`src/rtl/ncl_addn_clocked_if.sv`:
```
// Dual-rail operand/result bundle for ncl_addn_clocked.
// Pair i of a bus sits at [2i+1:2i]: [2i] is rail "0" and [2i+1] is rail "1".
// COMP polarity: 1 requests DATA, 0 requests NULL.
interface ncl_addn_clocked_if #(
  parameter int WIDTH = 8
);
  logic [2*WIDTH-1:0] A;
  logic [2*WIDTH-1:0] B;
  logic [1:0]         carryin;
  logic               ABCOMP;
  logic [2*WIDTH-1:0] sum;
  logic [1:0]         carryout;
  logic               sumCOMP;
  logic               err;

  // Producer/consumer side
  modport master (
    output A, B, carryin, sumCOMP,
    input  ABCOMP, sum, carryout, err
  );

  // Adder side
  modport slave (
    input  A, B, carryin, sumCOMP,
    output ABCOMP, sum, carryout, err
  );
endinterface

```
`src/rtl/ncl_addn_clocked.sv`:
```
// Clocked dual-rail (NCL) WIDTH-bit adder: latches a complete DATA wavefront,
// ripples one bit per clock, then presents pure DATA / pure NULL results under
// the ABCOMP / sumCOMP completion handshakes.
// Optional feature macro: NCL_ADDN_ERRCHK_EN (sticky illegal-code flag on err;
// 11 pairs then block detection). Without it, err is 0 and rail 1 dominates.
module ncl_addn_clocked #(
  parameter int WIDTH = 8
) (
  input logic                clk,
  input logic                initN,
  ncl_addn_clocked_if.slave  bus
);

  typedef enum logic [1:0] {
    IDLE,
    CALC,
    READY,
    OUT
  } state_t;

  localparam int              CW   = (WIDTH > 1) ? $clog2(WIDTH) : 1;
  localparam logic [CW-1:0]   LAST = CW'(WIDTH - 1);

  state_t              r_state;
  logic                r_abcomp;
  logic                r_null_seen;
  logic [WIDTH-1:0]    r_a;
  logic [WIDTH-1:0]    r_b;
  logic [WIDTH-1:0]    r_s;
  logic                r_c;
  logic [CW-1:0]       r_cnt;
  logic [2*WIDTH-1:0]  r_sum;
  logic [1:0]          r_cout;

  logic [WIDTH-1:0]    w_a_bit;
  logic [WIDTH-1:0]    w_b_bit;
  logic [WIDTH-1:0]    w_a_any;
  logic [WIDTH-1:0]    w_b_any;
  logic                w_c_bit;
  logic                w_c_any;
  logic                w_illegal;
  logic                w_all_data;
  logic                w_all_null;
  logic                w_bit_a;
  logic                w_bit_b;

  // Single-rail encoding of a resolved word onto dual-rail pairs
  function automatic logic [2*WIDTH-1:0] f_enc(input logic [WIDTH-1:0] v);
    logic [2*WIDTH-1:0] e;
    e = '0;
    for (int unsigned i = 0; i < WIDTH; i++) begin
      e[2*i +: 2] = {v[i], ~v[i]};
    end
    return e;
  endfunction

  // Per-pair decode of the input wavefront (rail 1 carries the bit value)
  always_comb begin
    w_a_bit = '0;
    w_b_bit = '0;
    w_a_any = '0;
    w_b_any = '0;
    for (int unsigned i = 0; i < WIDTH; i++) begin
      w_a_bit[i] = bus.A[2*i+1];
      w_b_bit[i] = bus.B[2*i+1];
      w_a_any[i] = |bus.A[2*i +: 2];
      w_b_any[i] = |bus.B[2*i +: 2];
    end
    w_c_bit = bus.carryin[1];
    w_c_any = |bus.carryin;
  end

`ifdef NCL_ADDN_ERRCHK_EN
  logic r_err;

  // Any 11 pair on the inputs is an illegal code
  always_comb begin
    w_illegal = &bus.carryin;
    for (int unsigned i = 0; i < WIDTH; i++) begin
      w_illegal = w_illegal | (&bus.A[2*i +: 2]) | (&bus.B[2*i +: 2]);
    end
  end

  // Sticky error flag, cleared only by reset
  always_ff @(posedge clk or negedge initN) begin
    if (!initN) begin
      r_err <= 1'b0;
    end else if (w_illegal) begin
      r_err <= 1'b1;
    end
  end

  assign bus.err = r_err;
`else
  assign w_illegal = 1'b0;
  assign bus.err   = 1'b0;
`endif

  // An illegal pair is non-zero, so it already blocks complete-NULL
  assign w_all_data = (&w_a_any) & (&w_b_any) & w_c_any & ~w_illegal;
  assign w_all_null = ~(|bus.A) & ~(|bus.B) & ~(|bus.carryin);

  assign w_bit_a = r_a[r_cnt];
  assign w_bit_b = r_b[r_cnt];

  // Handshake FSM and bit-serial ripple datapath
  always_ff @(posedge clk or negedge initN) begin
    if (!initN) begin
      r_state     <= IDLE;
      r_abcomp    <= 1'b1;
      r_null_seen <= 1'b1;
      r_a         <= '0;
      r_b         <= '0;
      r_s         <= '0;
      r_c         <= 1'b0;
      r_cnt       <= '0;
      r_sum       <= '0;
      r_cout      <= '0;
    end else begin
      // NULL wavefront may arrive in any state; remember it for IDLE
      if (w_all_null) begin
        r_null_seen <= 1'b1;
      end
      case (r_state)
        IDLE: begin
          if (r_abcomp) begin
            if (w_all_data) begin
              r_a         <= w_a_bit;
              r_b         <= w_b_bit;
              r_c         <= w_c_bit;
              r_cnt       <= '0;
              r_abcomp    <= 1'b0;
              r_null_seen <= 1'b0;
              r_state     <= CALC;
            end
          end else if (r_null_seen || w_all_null) begin
            r_abcomp <= 1'b1;
          end
        end
        CALC: begin
          r_s[r_cnt] <= w_bit_a ^ w_bit_b ^ r_c;
          r_c        <= (w_bit_a & w_bit_b) | (w_bit_a & r_c) | (w_bit_b & r_c);
          r_cnt      <= r_cnt + CW'(1);
          if (r_cnt == LAST) begin
            r_state <= READY;
          end
        end
        READY: begin
          if (bus.sumCOMP) begin
            r_sum   <= f_enc(r_s);
            r_cout  <= {r_c, ~r_c};
            r_state <= OUT;
          end
        end
        OUT: begin
          if (!bus.sumCOMP) begin
            r_sum   <= '0;
            r_cout  <= '0;
            r_state <= IDLE;
          end
        end
        default: r_state <= IDLE;
      endcase
    end
  end

  assign bus.ABCOMP   = r_abcomp;
  assign bus.sum      = r_sum;
  assign bus.carryout = r_cout;

endmodule
```
`src/flat_wrapper.sv`:
```
// flat-port wrapper written by rule: the top's interface ports become plain ports
module ncl_addn_clocked_flat 
#(
  parameter int WIDTH = 8
)
  (clk, initN, bus_A, bus_B, bus_carryin, bus_sumCOMP, bus_ABCOMP, bus_sum, bus_carryout, bus_err);
  ncl_addn_clocked_if #(.WIDTH(WIDTH)) bus_i ();
  input logic clk;
  input logic initN;
  input wire logic [$bits(bus_i.A)-1:0] bus_A;
  input wire logic [$bits(bus_i.B)-1:0] bus_B;
  input wire logic [$bits(bus_i.carryin)-1:0] bus_carryin;
  input wire logic [$bits(bus_i.sumCOMP)-1:0] bus_sumCOMP;
  output wire logic [$bits(bus_i.ABCOMP)-1:0] bus_ABCOMP;
  output wire logic [$bits(bus_i.sum)-1:0] bus_sum;
  output wire logic [$bits(bus_i.carryout)-1:0] bus_carryout;
  output wire logic [$bits(bus_i.err)-1:0] bus_err;
  assign bus_i.A = bus_A;
  assign bus_i.B = bus_B;
  assign bus_i.carryin = bus_carryin;
  assign bus_i.sumCOMP = bus_sumCOMP;
  assign bus_ABCOMP = bus_i.ABCOMP;
  assign bus_sum = bus_i.sum;
  assign bus_carryout = bus_i.carryout;
  assign bus_err = bus_i.err;
  ncl_addn_clocked #(.WIDTH(WIDTH)) u_core (.clk(clk), .initN(initN), .bus(bus_i));
endmodule
```
`config.mk`:
```
export PLATFORM = asap7
export DESIGN_NAME = ncl_addn_clocked_flat
export DESIGN_NICKNAME = d
export VERILOG_FILES = /design/src/rtl/ncl_addn_clocked_if.sv /design/src/rtl/ncl_addn_clocked.sv /design/src/flat_wrapper.sv
export SDC_FILE = /design/constraint.sdc
export NUM_CORES = 1
export LEC_CHECK = 0
export BUFFER_PORTS_ARGS = -buffer_cell BUFx2_ASAP7_75t_R
export CORE_MARGIN = 1
export CORE_UTILIZATION = 56
export CORNER = WC
export CTS_CLUSTER_DIAMETER = 8
export CTS_CLUSTER_SIZE = 25
export DETAILED_ROUTE_END_ITERATION = 6
export PLACE_DENSITY_LB_ADDON = 0.2
export SYNTH_ARGS = -nofsm -noshare
export SYNTH_HDL_FRONTEND = slang
export SYNTH_SLANG_ARGS = --single-unit
```
`constraint.sdc`:
```
# times in ps, capacitances in fF
create_clock -name clk -period 730 [get_ports clk]
set_clock_uncertainty 5 [all_clocks]
set_input_delay 146 -clock clk [delete_from_list [all_inputs] [get_ports clk]]
set_output_delay 146 -clock clk [all_outputs]
set_load 1 [all_outputs]
```
==> flow_summary.yaml, run 1 <==
routing:
  wl_m4_um: 75
  first_pass_iters: 4
  postRouteAntennaNets: 0
  first_iter_violations: 50
  routed_via_density: 6.500
  wl_m3_um: 348
  wl_m2_um: 227
  wl_per_cell_um: 1.680
  totalWireLength_um: 672
  vias: 2600
  drc: 0
sta:
  finalHoldViolations: 0
  rsz0062_at_grt: "no"
  slew_headroom_pct: 22.63
  setup_viol: 0
  period_share_pct: 85.02
  worstMarginPinSlew_ps: 247.6
  drv_slew: 0
  fin_tns_setup_ps: 0
  whs_ps: 74.02
  timing.fmax_mhz: 1611
  period_minus_slack_ps: 620.6
global_routing:
  grt_max_degree: 36
  first_global_vias: 2542
  overflow: 0
  grt_usage_pct: 8.470
  grt_pass1_wl_um: 1117
clock_tree:
  cts.sinks: 50
  clockBufferDepth: 2
  cts_resized: 0
  postCtsSetupBuffers: 0
  path_clk_slew_ps: 66
  cts_root_buf: "BUFx2"
  clk_latency_ps: 86
  cts_buffers: 5
  cts_hold_buffers: 0
  cts_tree: "done"
  htree_levels: 2
critical_path:
  r2r_cells: 9
  cp_max_fo: 10
  arrival_ps: 676
  critical_path_required_ps: 786
  setup.worst_path.start_class: "flop"
  end_kind: "flop"
  critical_path_class: "reg -> reg"
run_status:
  status: "completed"
final_layout:
  antennaDiodeCount: 0
  nets: 379
  area_delta_synth_final_pct: 20.94
  final_core_util_pct: 70.76
  post-route-cell-area_um2: 44.88
  drive_gt1_share_pct: 31.29
  nFillCells: 355
power:
  powerDensity_nw_per_um2: 6271
  finalPower_uw: 281.4
  leakage_uw: 0.3771
  ir_worst_vdd_v: 0.001676
placed_design:
  gp_congestion: 0.5613
  place_hpwl_um: 535.9
  io_buffers: 55
  placed_area_um2: 44.05
logic_synthesis:
  netlist_area_um2: 37.11
  avgSynthCellArea_um2: 0.1540
  yosysSeqAreaShare_pct: 51.08
  yosys_warnings: 1
  synth_cell_types: 30
  netlist_instances: 241
  synth-seq-cells: 50
floorplan:
  dieArea_um2: 102.8
  die_w_um: 10.14
  start_util_pct: 58.51
  fp-row-count: 29
  die-height_um: 10.14
  core_area_um2: 63.42
  io_pins: 57
hold_path:
  hold_class: "in -> async"
flow_run:
  drv_cap: 0
-- flip-flops by register name (all words and copies together) (netlist names) --
signal	flops
u_core.bus.sum	16
u_core.r_a	8
u_core.r_b	8
u_core.r_s	8
u_core.r_cnt	3
u_core.bus.carryout	2
u_core.r_state	2
u_core.bus.ABCOMP	1
u_core.r_c	1
u_core.r_null_seen	1
-- stage by stage --
step / cells / setup WS (ps)
finish: 400 / 109.4
global route: 400 / 74.83
CTS: 400 / 106.5
detailed placement: 392 / 117.9
global placement: 392 / 137.0
floorplan: 290 / 188.1
-- worst max-delay path, stage by stage, from the launching register on --
cell and delay, ps:
DFFASRHQNx1 152, INVx1 65, NAND2x1 58, OA22x2 55
OA211x2 55, NOR2x1 22, FAx1 62, INVx1 55
OR3x1 38, AND2x2 29
-- routing by layer --
metal / GRT usage [%] / part of all wire, % / up-vias
M6: 0 / 0 / 0
M5: 2.282 / 3.0 / 0
M3: 18.36 / 52 / 148
M4: 3.731 / 11 / 23
M7: 0 / 0 / -
M2: 16.79 / 34 / 1445
M1: - / - / 984
-- layout by cell type, fill, tap and decap left out, types with 3 or more instances in the layout --
cell type	synthesis	routed
BUFx2	9	61
OR4x1	6	6
DFFASRHQNx1	50	50
OAI21x1	6	6
AND2x2	10	10
OA211x2	4	4
AO21x1	23	23
OAI22x1	9	9
NOR2x1	20	20
OA22x2	9	9
INVx1	27	27
AOI21x1	4	4
TIEHIx1	1	50
AO22x1	10	10
OR2x2	7	7
OR5x1	3	3
NAND2x1	11	11
OA21x2	9	9
OR3x1	9	9
-- cells in the mapped netlist, drive strengths merged --
library cell  number  share of area, %
OR4                6               1.7
NOR2              20               4.7
AO32               1              0.31
AOI21              4               1.3
TIEHI              1              0.12
TIELO              1              0.12
OR3                9               2.1
OR2                7               1.7
AND4               2              0.55
OA22               9               3.5
OAI22              9               3.5
NAND2             11               2.6
AOI22              1              0.39
OR5                3              0.94
AND3               1              0.24
AO22              10               3.5
OAI21              6               1.9
AND5               1              0.79
OA222              2              0.94
FA                 1              0.55
DFFASRHQN         50                51
OA211              4               1.3
AND2              10               2.4
BUF               12               2.6
OA21               9               2.5
INV               28               3.3
AO21              23               5.4
-- power breakdown --
part | leakage, uW | internal (uW) | switching (uW) | total [uW]
combinational | 0.238 | 62.9 | 58.0 | 121
sequential | 0.125 | 100 | 25.9 | 126
clock | 0.0137 | 14.3 | 19.9 | 34.1
-- cell families after synthesis --
group	share of synthesized area, %
adder cells (fa/ha/maj)	0.5501
buffers and inverters	5.972
flip-flops	51.08
other	0.2358
AND/OR/NAND/NOR	17.60
AO/OA/AOI/OAI	24.56
-- path summary, 6_finish.rpt --
kind	startpoint	end	slack [ps]
max	u_core.r_cnt[1]	u_core.r_s[0]	109
min in group clk	bus_B[3]	u_core.r_b[1]	76
max in group asynchronous	initN	u_core.r_s[2]	473
max reg2reg	u_core.r_cnt[1]	u_core.r_s[0]	109
min	initN	u_core.r_b[7]	74
min reg2reg	u_core.bus.sum[13]	u_core.bus.sum[13]	77
-- area by class of cell --
| type | count | area, um^2 | area share [%] |
|---|---|---|---|
| multi-input cells | 149 | 15.85 | 35.32 |
| clock buffers | 7 | 0.7436 | 1.657 |
| repair buffers | 56 | 4.082 | 9.097 |
| flip-flops and latches | 50 | 18.95 | 42.24 |
| inverters | 28 | 1.239 | 2.762 |
| tie cells | 51 | 2.231 | 4.971 |
| well taps | 58 | 1.691 | 3.769 |
| clock inverters | 1 | 0.08748 | 0.1949 |
No activity file was read; power rests on OpenSTA's default activity.
==> run 2: changes to the inputs <==
--- a/config.mk
+++ b/config.mk
@@ -6,8 +6,11 @@
 export NUM_CORES = 1
 export LEC_CHECK = 0
 export BUFFER_PORTS_ARGS = -buffer_cell BUFx2_ASAP7_75t_R
+export CAP_MARGIN = 40
+export CELL_PAD_IN_SITES_DETAIL_PLACEMENT = 0
+export CELL_PAD_IN_SITES_GLOBAL_PLACEMENT = 1
 export CORE_MARGIN = 1
-export CORE_UTILIZATION = 56
+export CORE_UTILIZATION = 45
 export CORNER = WC
 export CTS_CLUSTER_DIAMETER = 8
 export CTS_CLUSTER_SIZE = 25
==> flow_summary.yaml, run 2 (synthesis results as in run 1) <==
placed_design:
  gp_congestion: 0.5403
  pre_cts_ws_ps: 164.8
  io_buffers: 55
  place_hpwl_um: 554.2
sta:
  slew_headroom_pct: 23.40
  period_share_pct: 79.05
  period_minus_slack_ps: 577.1
  setup_viol: 0
  whs_ps: 74.16
  finalHoldViolations: 0
  rsz0062_at_grt: "no"
  setup_slack_ps: 152.9
  timing.fmax_mhz: 1733
  drv_slew: 0
  fin_tns_setup_ps: 0
  worstMarginPinSlew_ps: 245.1
final_layout:
  final_core_util_pct: 55.92
  final_common_cell: "BUFx2"
  mostFrequentLayoutCells: "64 x BUFx2, 50 x DFFASRHQNx1, 50 x TIEHIx1"
  drive_gt1_share_pct: 31.49
  area_delta_synth_final_pct: 21.10
  nets: 380
  nFillCells: 450
  antennaDiodeCount: 0
  largest_reg_flops: 16
floorplan:
  io_pins: 57
  die_w_um: 11.08
  core_area_um2: 80.35
  fp-row-count: 33
  die-height_um: 11.08
  dieArea_um2: 122.8
  start_util_pct: 46.18
routing:
  wl_per_cell_um: 1.699
  vias: 2522
  postRouteAntennaNets: 0
  wl_m3_um: 343
  routed_via_density: 6.166
  first_iter_violations: 63
  drc: 0
  wl_m2_um: 265
  totalWireLength_um: 695
  wl_m4_um: 70
  first_pass_iters: 4
run_status:
  status: "completed"
clock_tree:
  cts_resized: 0
  path_clk_slew_ps: 67
  htree_levels: 2
  cts_buffers: 5
  cts_tree: "done"
  clk_latency_ps: 85
  clockBufferDepth: 2
  postCtsSetupBuffers: 0
  cts_hold_buffers: 0
  cts.sinks: 50
  cts_root_buf: "BUFx2"
critical_path:
  end_kind: "flop"
  setup.worst_path.start_class: "flop"
  cp_max_fo: 11
  arrival_ps: 631
  critical_path_required_ps: 783
  critical_path_class: "reg -> reg"
power:
  finalPower_uw: 274.4
  leakage_uw: 0.3720
  powerDensity_nw_per_um2: 6106
  ir_worst_vdd_v: 0.001627
global_routing:
  grt_max_degree: 36
  grt_usage_pct: 7.253
  grt_pass1_wl_um: 1151
  first_global_vias: 2482
  overflow: 0
hold_path:
  hold_class: "in -> reg"
flow_run:
  drv_cap: 0
[run 2: cell type report]
class / count / area [um^2] / area share [%]
well taps: 66 / 1.925 / 4.283
inverters: 28 / 1.239 / 2.758
repair buffers: 57 / 4.155 / 9.247
tie cells: 51 / 2.231 / 4.964
clock inverters: 1 / 0.07290 / 0.1622
multi-input cells: 149 / 15.85 / 35.27
clock buffers: 7 / 0.5103 / 1.136
flip-flops and latches: 50 / 18.95 / 42.18
[run 2: metal layers]
layer,vias to the layer above,share of wire (%),global-route usage [%]
M7,-,0,0
M4,21,10,3.679
M1,986,-,-
M2,1393,38,15.41
M5,0,2.2,1.604
M3,122,49,14.82
M6,0,0,0
[run 2: power breakdown]
group          internal [uW]  switching (uW)  leakage, uW
logic                   63.3            59.6        0.239
clock network           8.08            19.1      0.00766
registers                100            23.7        0.125
total                    172             102        0.372
[run 2: per-stage QoR]
stage / cells / cell area (um^2)
after CTS: 409 / 44.94
after floorplan: 290 / 39.25
final: 409 / 44.94
after detailed placement: 401 / 44.35
after global routing: 409 / 44.94
after global placement: 401 / 44.35
[run 2: final timing paths]
check / from / end / slack, ps / depth (start not counted)
setup / recovery: u_core.r_cnt[0] / u_core.r_s[2] / 153 / 8
hold / removal: bus_B[3] / u_core.r_b[1] / 74 / 2
setup reg to reg: u_core.r_cnt[0] / u_core.r_s[2] / 153 / 8
hold reg to reg: u_core.bus.sum[11] / u_core.bus.sum[11] / 77 / 1
max in group asynchronous: initN / u_core.r_a[1] / 451 / 2
min in group asynchronous: initN / u_core.r_a[3] / 86 / 1
[run 2: worst max-delay path: stages (launching register included)]
cell and delay, ps:
DFFASRHQNx1 155, NAND2x1 89, OA222x2 69, AND2x2 32, AOI21x1 18, FAx1 65
INVx1 53, OR3x1 37, AND2x2 28
==> run 3: changes to the inputs <==
--- a/config.mk
+++ b/config.mk
@@ -5,12 +5,13 @@
 export SDC_FILE = /design/constraint.sdc
 export NUM_CORES = 1
 export LEC_CHECK = 0
+export ABC_AREA = 1
 export BUFFER_PORTS_ARGS = -buffer_cell BUFx2_ASAP7_75t_R
 export CAP_MARGIN = 40
 export CELL_PAD_IN_SITES_DETAIL_PLACEMENT = 0
 export CELL_PAD_IN_SITES_GLOBAL_PLACEMENT = 1
 export CORE_MARGIN = 1
-export CORE_UTILIZATION = 45
+export CORE_UTILIZATION = 41
 export CORNER = WC
 export CTS_CLUSTER_DIAMETER = 8
 export CTS_CLUSTER_SIZE = 25
==> constraint.sdc (replaced) <==
# times in ps, capacitances in fF
create_clock -name clk -period 470 [get_ports clk]
set_clock_uncertainty 5 [all_clocks]
set_input_delay 94 -clock clk [delete_from_list [all_inputs] [get_ports clk]]
set_output_delay 94 -clock clk [all_outputs]
set_load 1 [all_outputs]
==> flow_summary.yaml, run 3 <==
final_layout:
  nets: 479
  area_delta_synth_final_pct: 19.37
  nFillCells: 614
  final_core_util_pct: 50.16
  largest_reg_flops: 16
  antennaDiodeCount: 0
  final_common_cell: "BUFx2"
  drive_gt1_share_pct: 27.60
  mostFrequentLayoutCells: "77 x BUFx2, 68 x INVx1, 50 x DFFASRHQNx1, 50 x TIEHIx1, 41 x OAI21x1"
placed_design:
  io_buffers: 55
  pre_cts_ws_ps: 3.220
  gp_congestion: 0.5242
  place_hpwl_um: 667.5
sta:
  setup_slack_ps: 8.492
  period_share_pct: 98.19
  rsz0062_at_grt: "yes"
  finalHoldViolations: 0
  whs_ps: 16.74
  drv_slew: 0
  setup_viol: 0
  period_minus_slack_ps: 461.5
  slew_headroom_pct: 38.00
  worstMarginPinSlew_ps: 198.4
  timing.fmax_mhz: 2167
routing:
  wl_per_cell_um: 1.554
  totalWireLength_um: 805
  routed_via_density: 5.909
  first_iter_violations: 62
  postRouteAntennaNets: 0
  vias: 3061
  first_pass_iters: 3
  drc: 0
logic_synthesis:
  ys_top_cells_by_count: "71 x INVx1, 50 x DFFASRHQNx1, 41 x OAI21x1, 35 x NOR2x1, 26 x BUFx2"
  yosys_warnings: 1
  yosys-top-cells-area: "DFFASRHQNx1 42%, OAI21x1 11%, INVx1 6.9%, NOR2x1 6.8%, AO32x1 4.7%"
  ys.flop_type: "DFFASRHQNx1"
  yosysSeqAreaShare_pct: 42.18
  synth-seq-cells: 50
  synth.top_cell.area_share_pct: 42.18
  async_flop_share_pct: 100.0
  netlist_area_um2: 44.94
  yosysMostFrequentCell: "INVx1"
  avgSynthCellArea_um2: 0.1333
  netlist_instances: 337
  synth_cell_types: 32
  yosysTopAreaCell: "DFFASRHQNx1"
clock_tree:
  cts.sinks: 50
  cts_tree: "done"
  clockBufferDepth: 2
  clk_latency_ps: 88
  htree_levels: 2
  cts_root_buf: "BUFx2"
  cts_buffers: 5
  path_clk_slew_ps: 73
floorplan:
  dieArea_um2: 155.5
  core_area_um2: 106.9
  io_pins: 57
  die_w_um: 12.47
  fp-row-count: 38
  start_util_pct: 42.02
  die-height_um: 12.47
global_routing:
  grt_usage_pct: 6.726
  top_usage_layer: "M2"
  grt_pass1_wl_um: 1341
  groute.layer.m3.usage_pct: 14.03
  first_global_vias: 2914
  grt_max_degree: 29
  overflow: 0
  use_m2_pct: 14.59
  gr-usage-m4_pct: 2.513
critical_path:
  critical_path_required_ps: 527
  crit_slowest_cell: "DFFASRHQNx1"
  critical_path_class: "reg -> reg"
  endpoint: "u_core.r_s[4]"
  worstReg2RegEnd: "u_core.r_s[4]"
  regToRegStartpoint: "u_core.r_cnt[0]"
  r2r_slack_ps: 8
  arrival_ps: 518
  setup.worst_path.start_class: "flop"
  worst_path_largest_cell_delay_ps: 106
  cp_max_fo: 7
  end_kind: "flop"
  path_cells: "BUFx6f > INVx4 > NOR2x2 > AO221x1 > NOR2x1 > AOI21x1 > FAx1 > BUFx3 > INVx2 > AO21x1"
  r2r_cells: 10
  cp-startpoint: "u_core.r_cnt[0]"
power:
  power.share.sequential_pct: 34.4
  finalPower_uw: 379.4
  ir_worst_vdd_v: 0.002728
  p_comb_share_pct: 54.0
  intPower_uw: 214.1
  p_clk_share_pct: 11.6
  powerDensity_nw_per_um2: 7074
  leakage_uw: 0.5035
  p_sw_share_pct: 43.45
  switchingPower_uw: 164.9
hold_path:
  hold_class: "in -> reg"
run_status:
  status: "completed"
flow_run:
  drv_cap: 0
[run 3: worst min path at each step]
stage          cells past startpoint          start                end  slack (ps)
6_report                           3       bus_A[1]      u_core.r_a[0]          17
3_5_place_dp                       3  u_core.r_a[5]      u_core.r_a[5]          91
3_3_place_gp                       3  u_core.r_a[3]      u_core.r_a[3]          90
4_1_cts                            3       bus_B[5]      u_core.r_b[2]          14
5_1_grt                            3       bus_B[5]      u_core.r_b[2]          10
2_1_floorplan                      0          initN  u_core.bus.ABCOMP          46
[run 3: layer usage]
layer	part of all wire, %	up-vias	wire, um
M7	0	-	0
M6	0	0	0
M5	2.6	0	21
M4	8.8	23	71
M3	50	123	403
M2	38	1698	308
M1	-	1217	-
[run 3: power groups by stage]
stage / Sequential (uW) / Clock [uW] / Combinational, uW
after floorplan: 135 / 0 / 162
after global placement: 133 / 0 / 197
after detailed placement: 133 / 0 / 199
after CTS: 131 / 45.2 / 202
after global routing: 132 / 47.9 / 217
final: 130 / 44.0 / 205
[run 3: layout make-up]
type,count,area [um^2],area share (%)
inverters,76,3.558,6.632
tie cells,51,2.231,4.159
well taps,76,2.216,4.132
repair buffers,77,5.832,10.87
clock inverters,3,0.2479,0.4621
flip-flops and latches,50,18.95,35.34
clock buffers,5,0.3645,0.6795
multi-input cells,180,20.24,37.73
[run 3: kinds of logic (layout without fill, tap and decap cells)]
kind of cell,count (synthesis),after routing,synth area share (%)
buf+inv,105,161,13.01
other cells,2,51,0.1947
flops,50,50,42.18
simple gates,90,90,21.22
compound gates,89,89,22.94
fa+ha+maj,1,1,0.4543
[run 3: repair_timing]
action | in CTS | in global routing
hold buffers | 0 | 0
setup endpoints to repair | 8 | 8
hold endpoints to repair | 0 | 0
pin swaps | 1 | 5
setup buffers | 1 | 4
gates resized for setup | 4 | 2
[run 3: worst max-delay path: cells and delay by family (launching register included)]
family	cells	cell delay (ps)
flip-flops	1	106
adder cells (fa/ha/maj)	1	64
AO/OA/AOI/OAI	3	97
AND/OR/NAND/NOR	2	39
buffers and inverters	4	124
[run 3: metrics by stage]
stage	instances	TNS, ps	area [um^2]
final	518	0	53.64
after global routing	518	-46.25	53.64
after CTS	514	0	53.32
after detailed placement	505	0	52.58
after global placement	505	0	52.58
after floorplan	386	-88.06	47.31
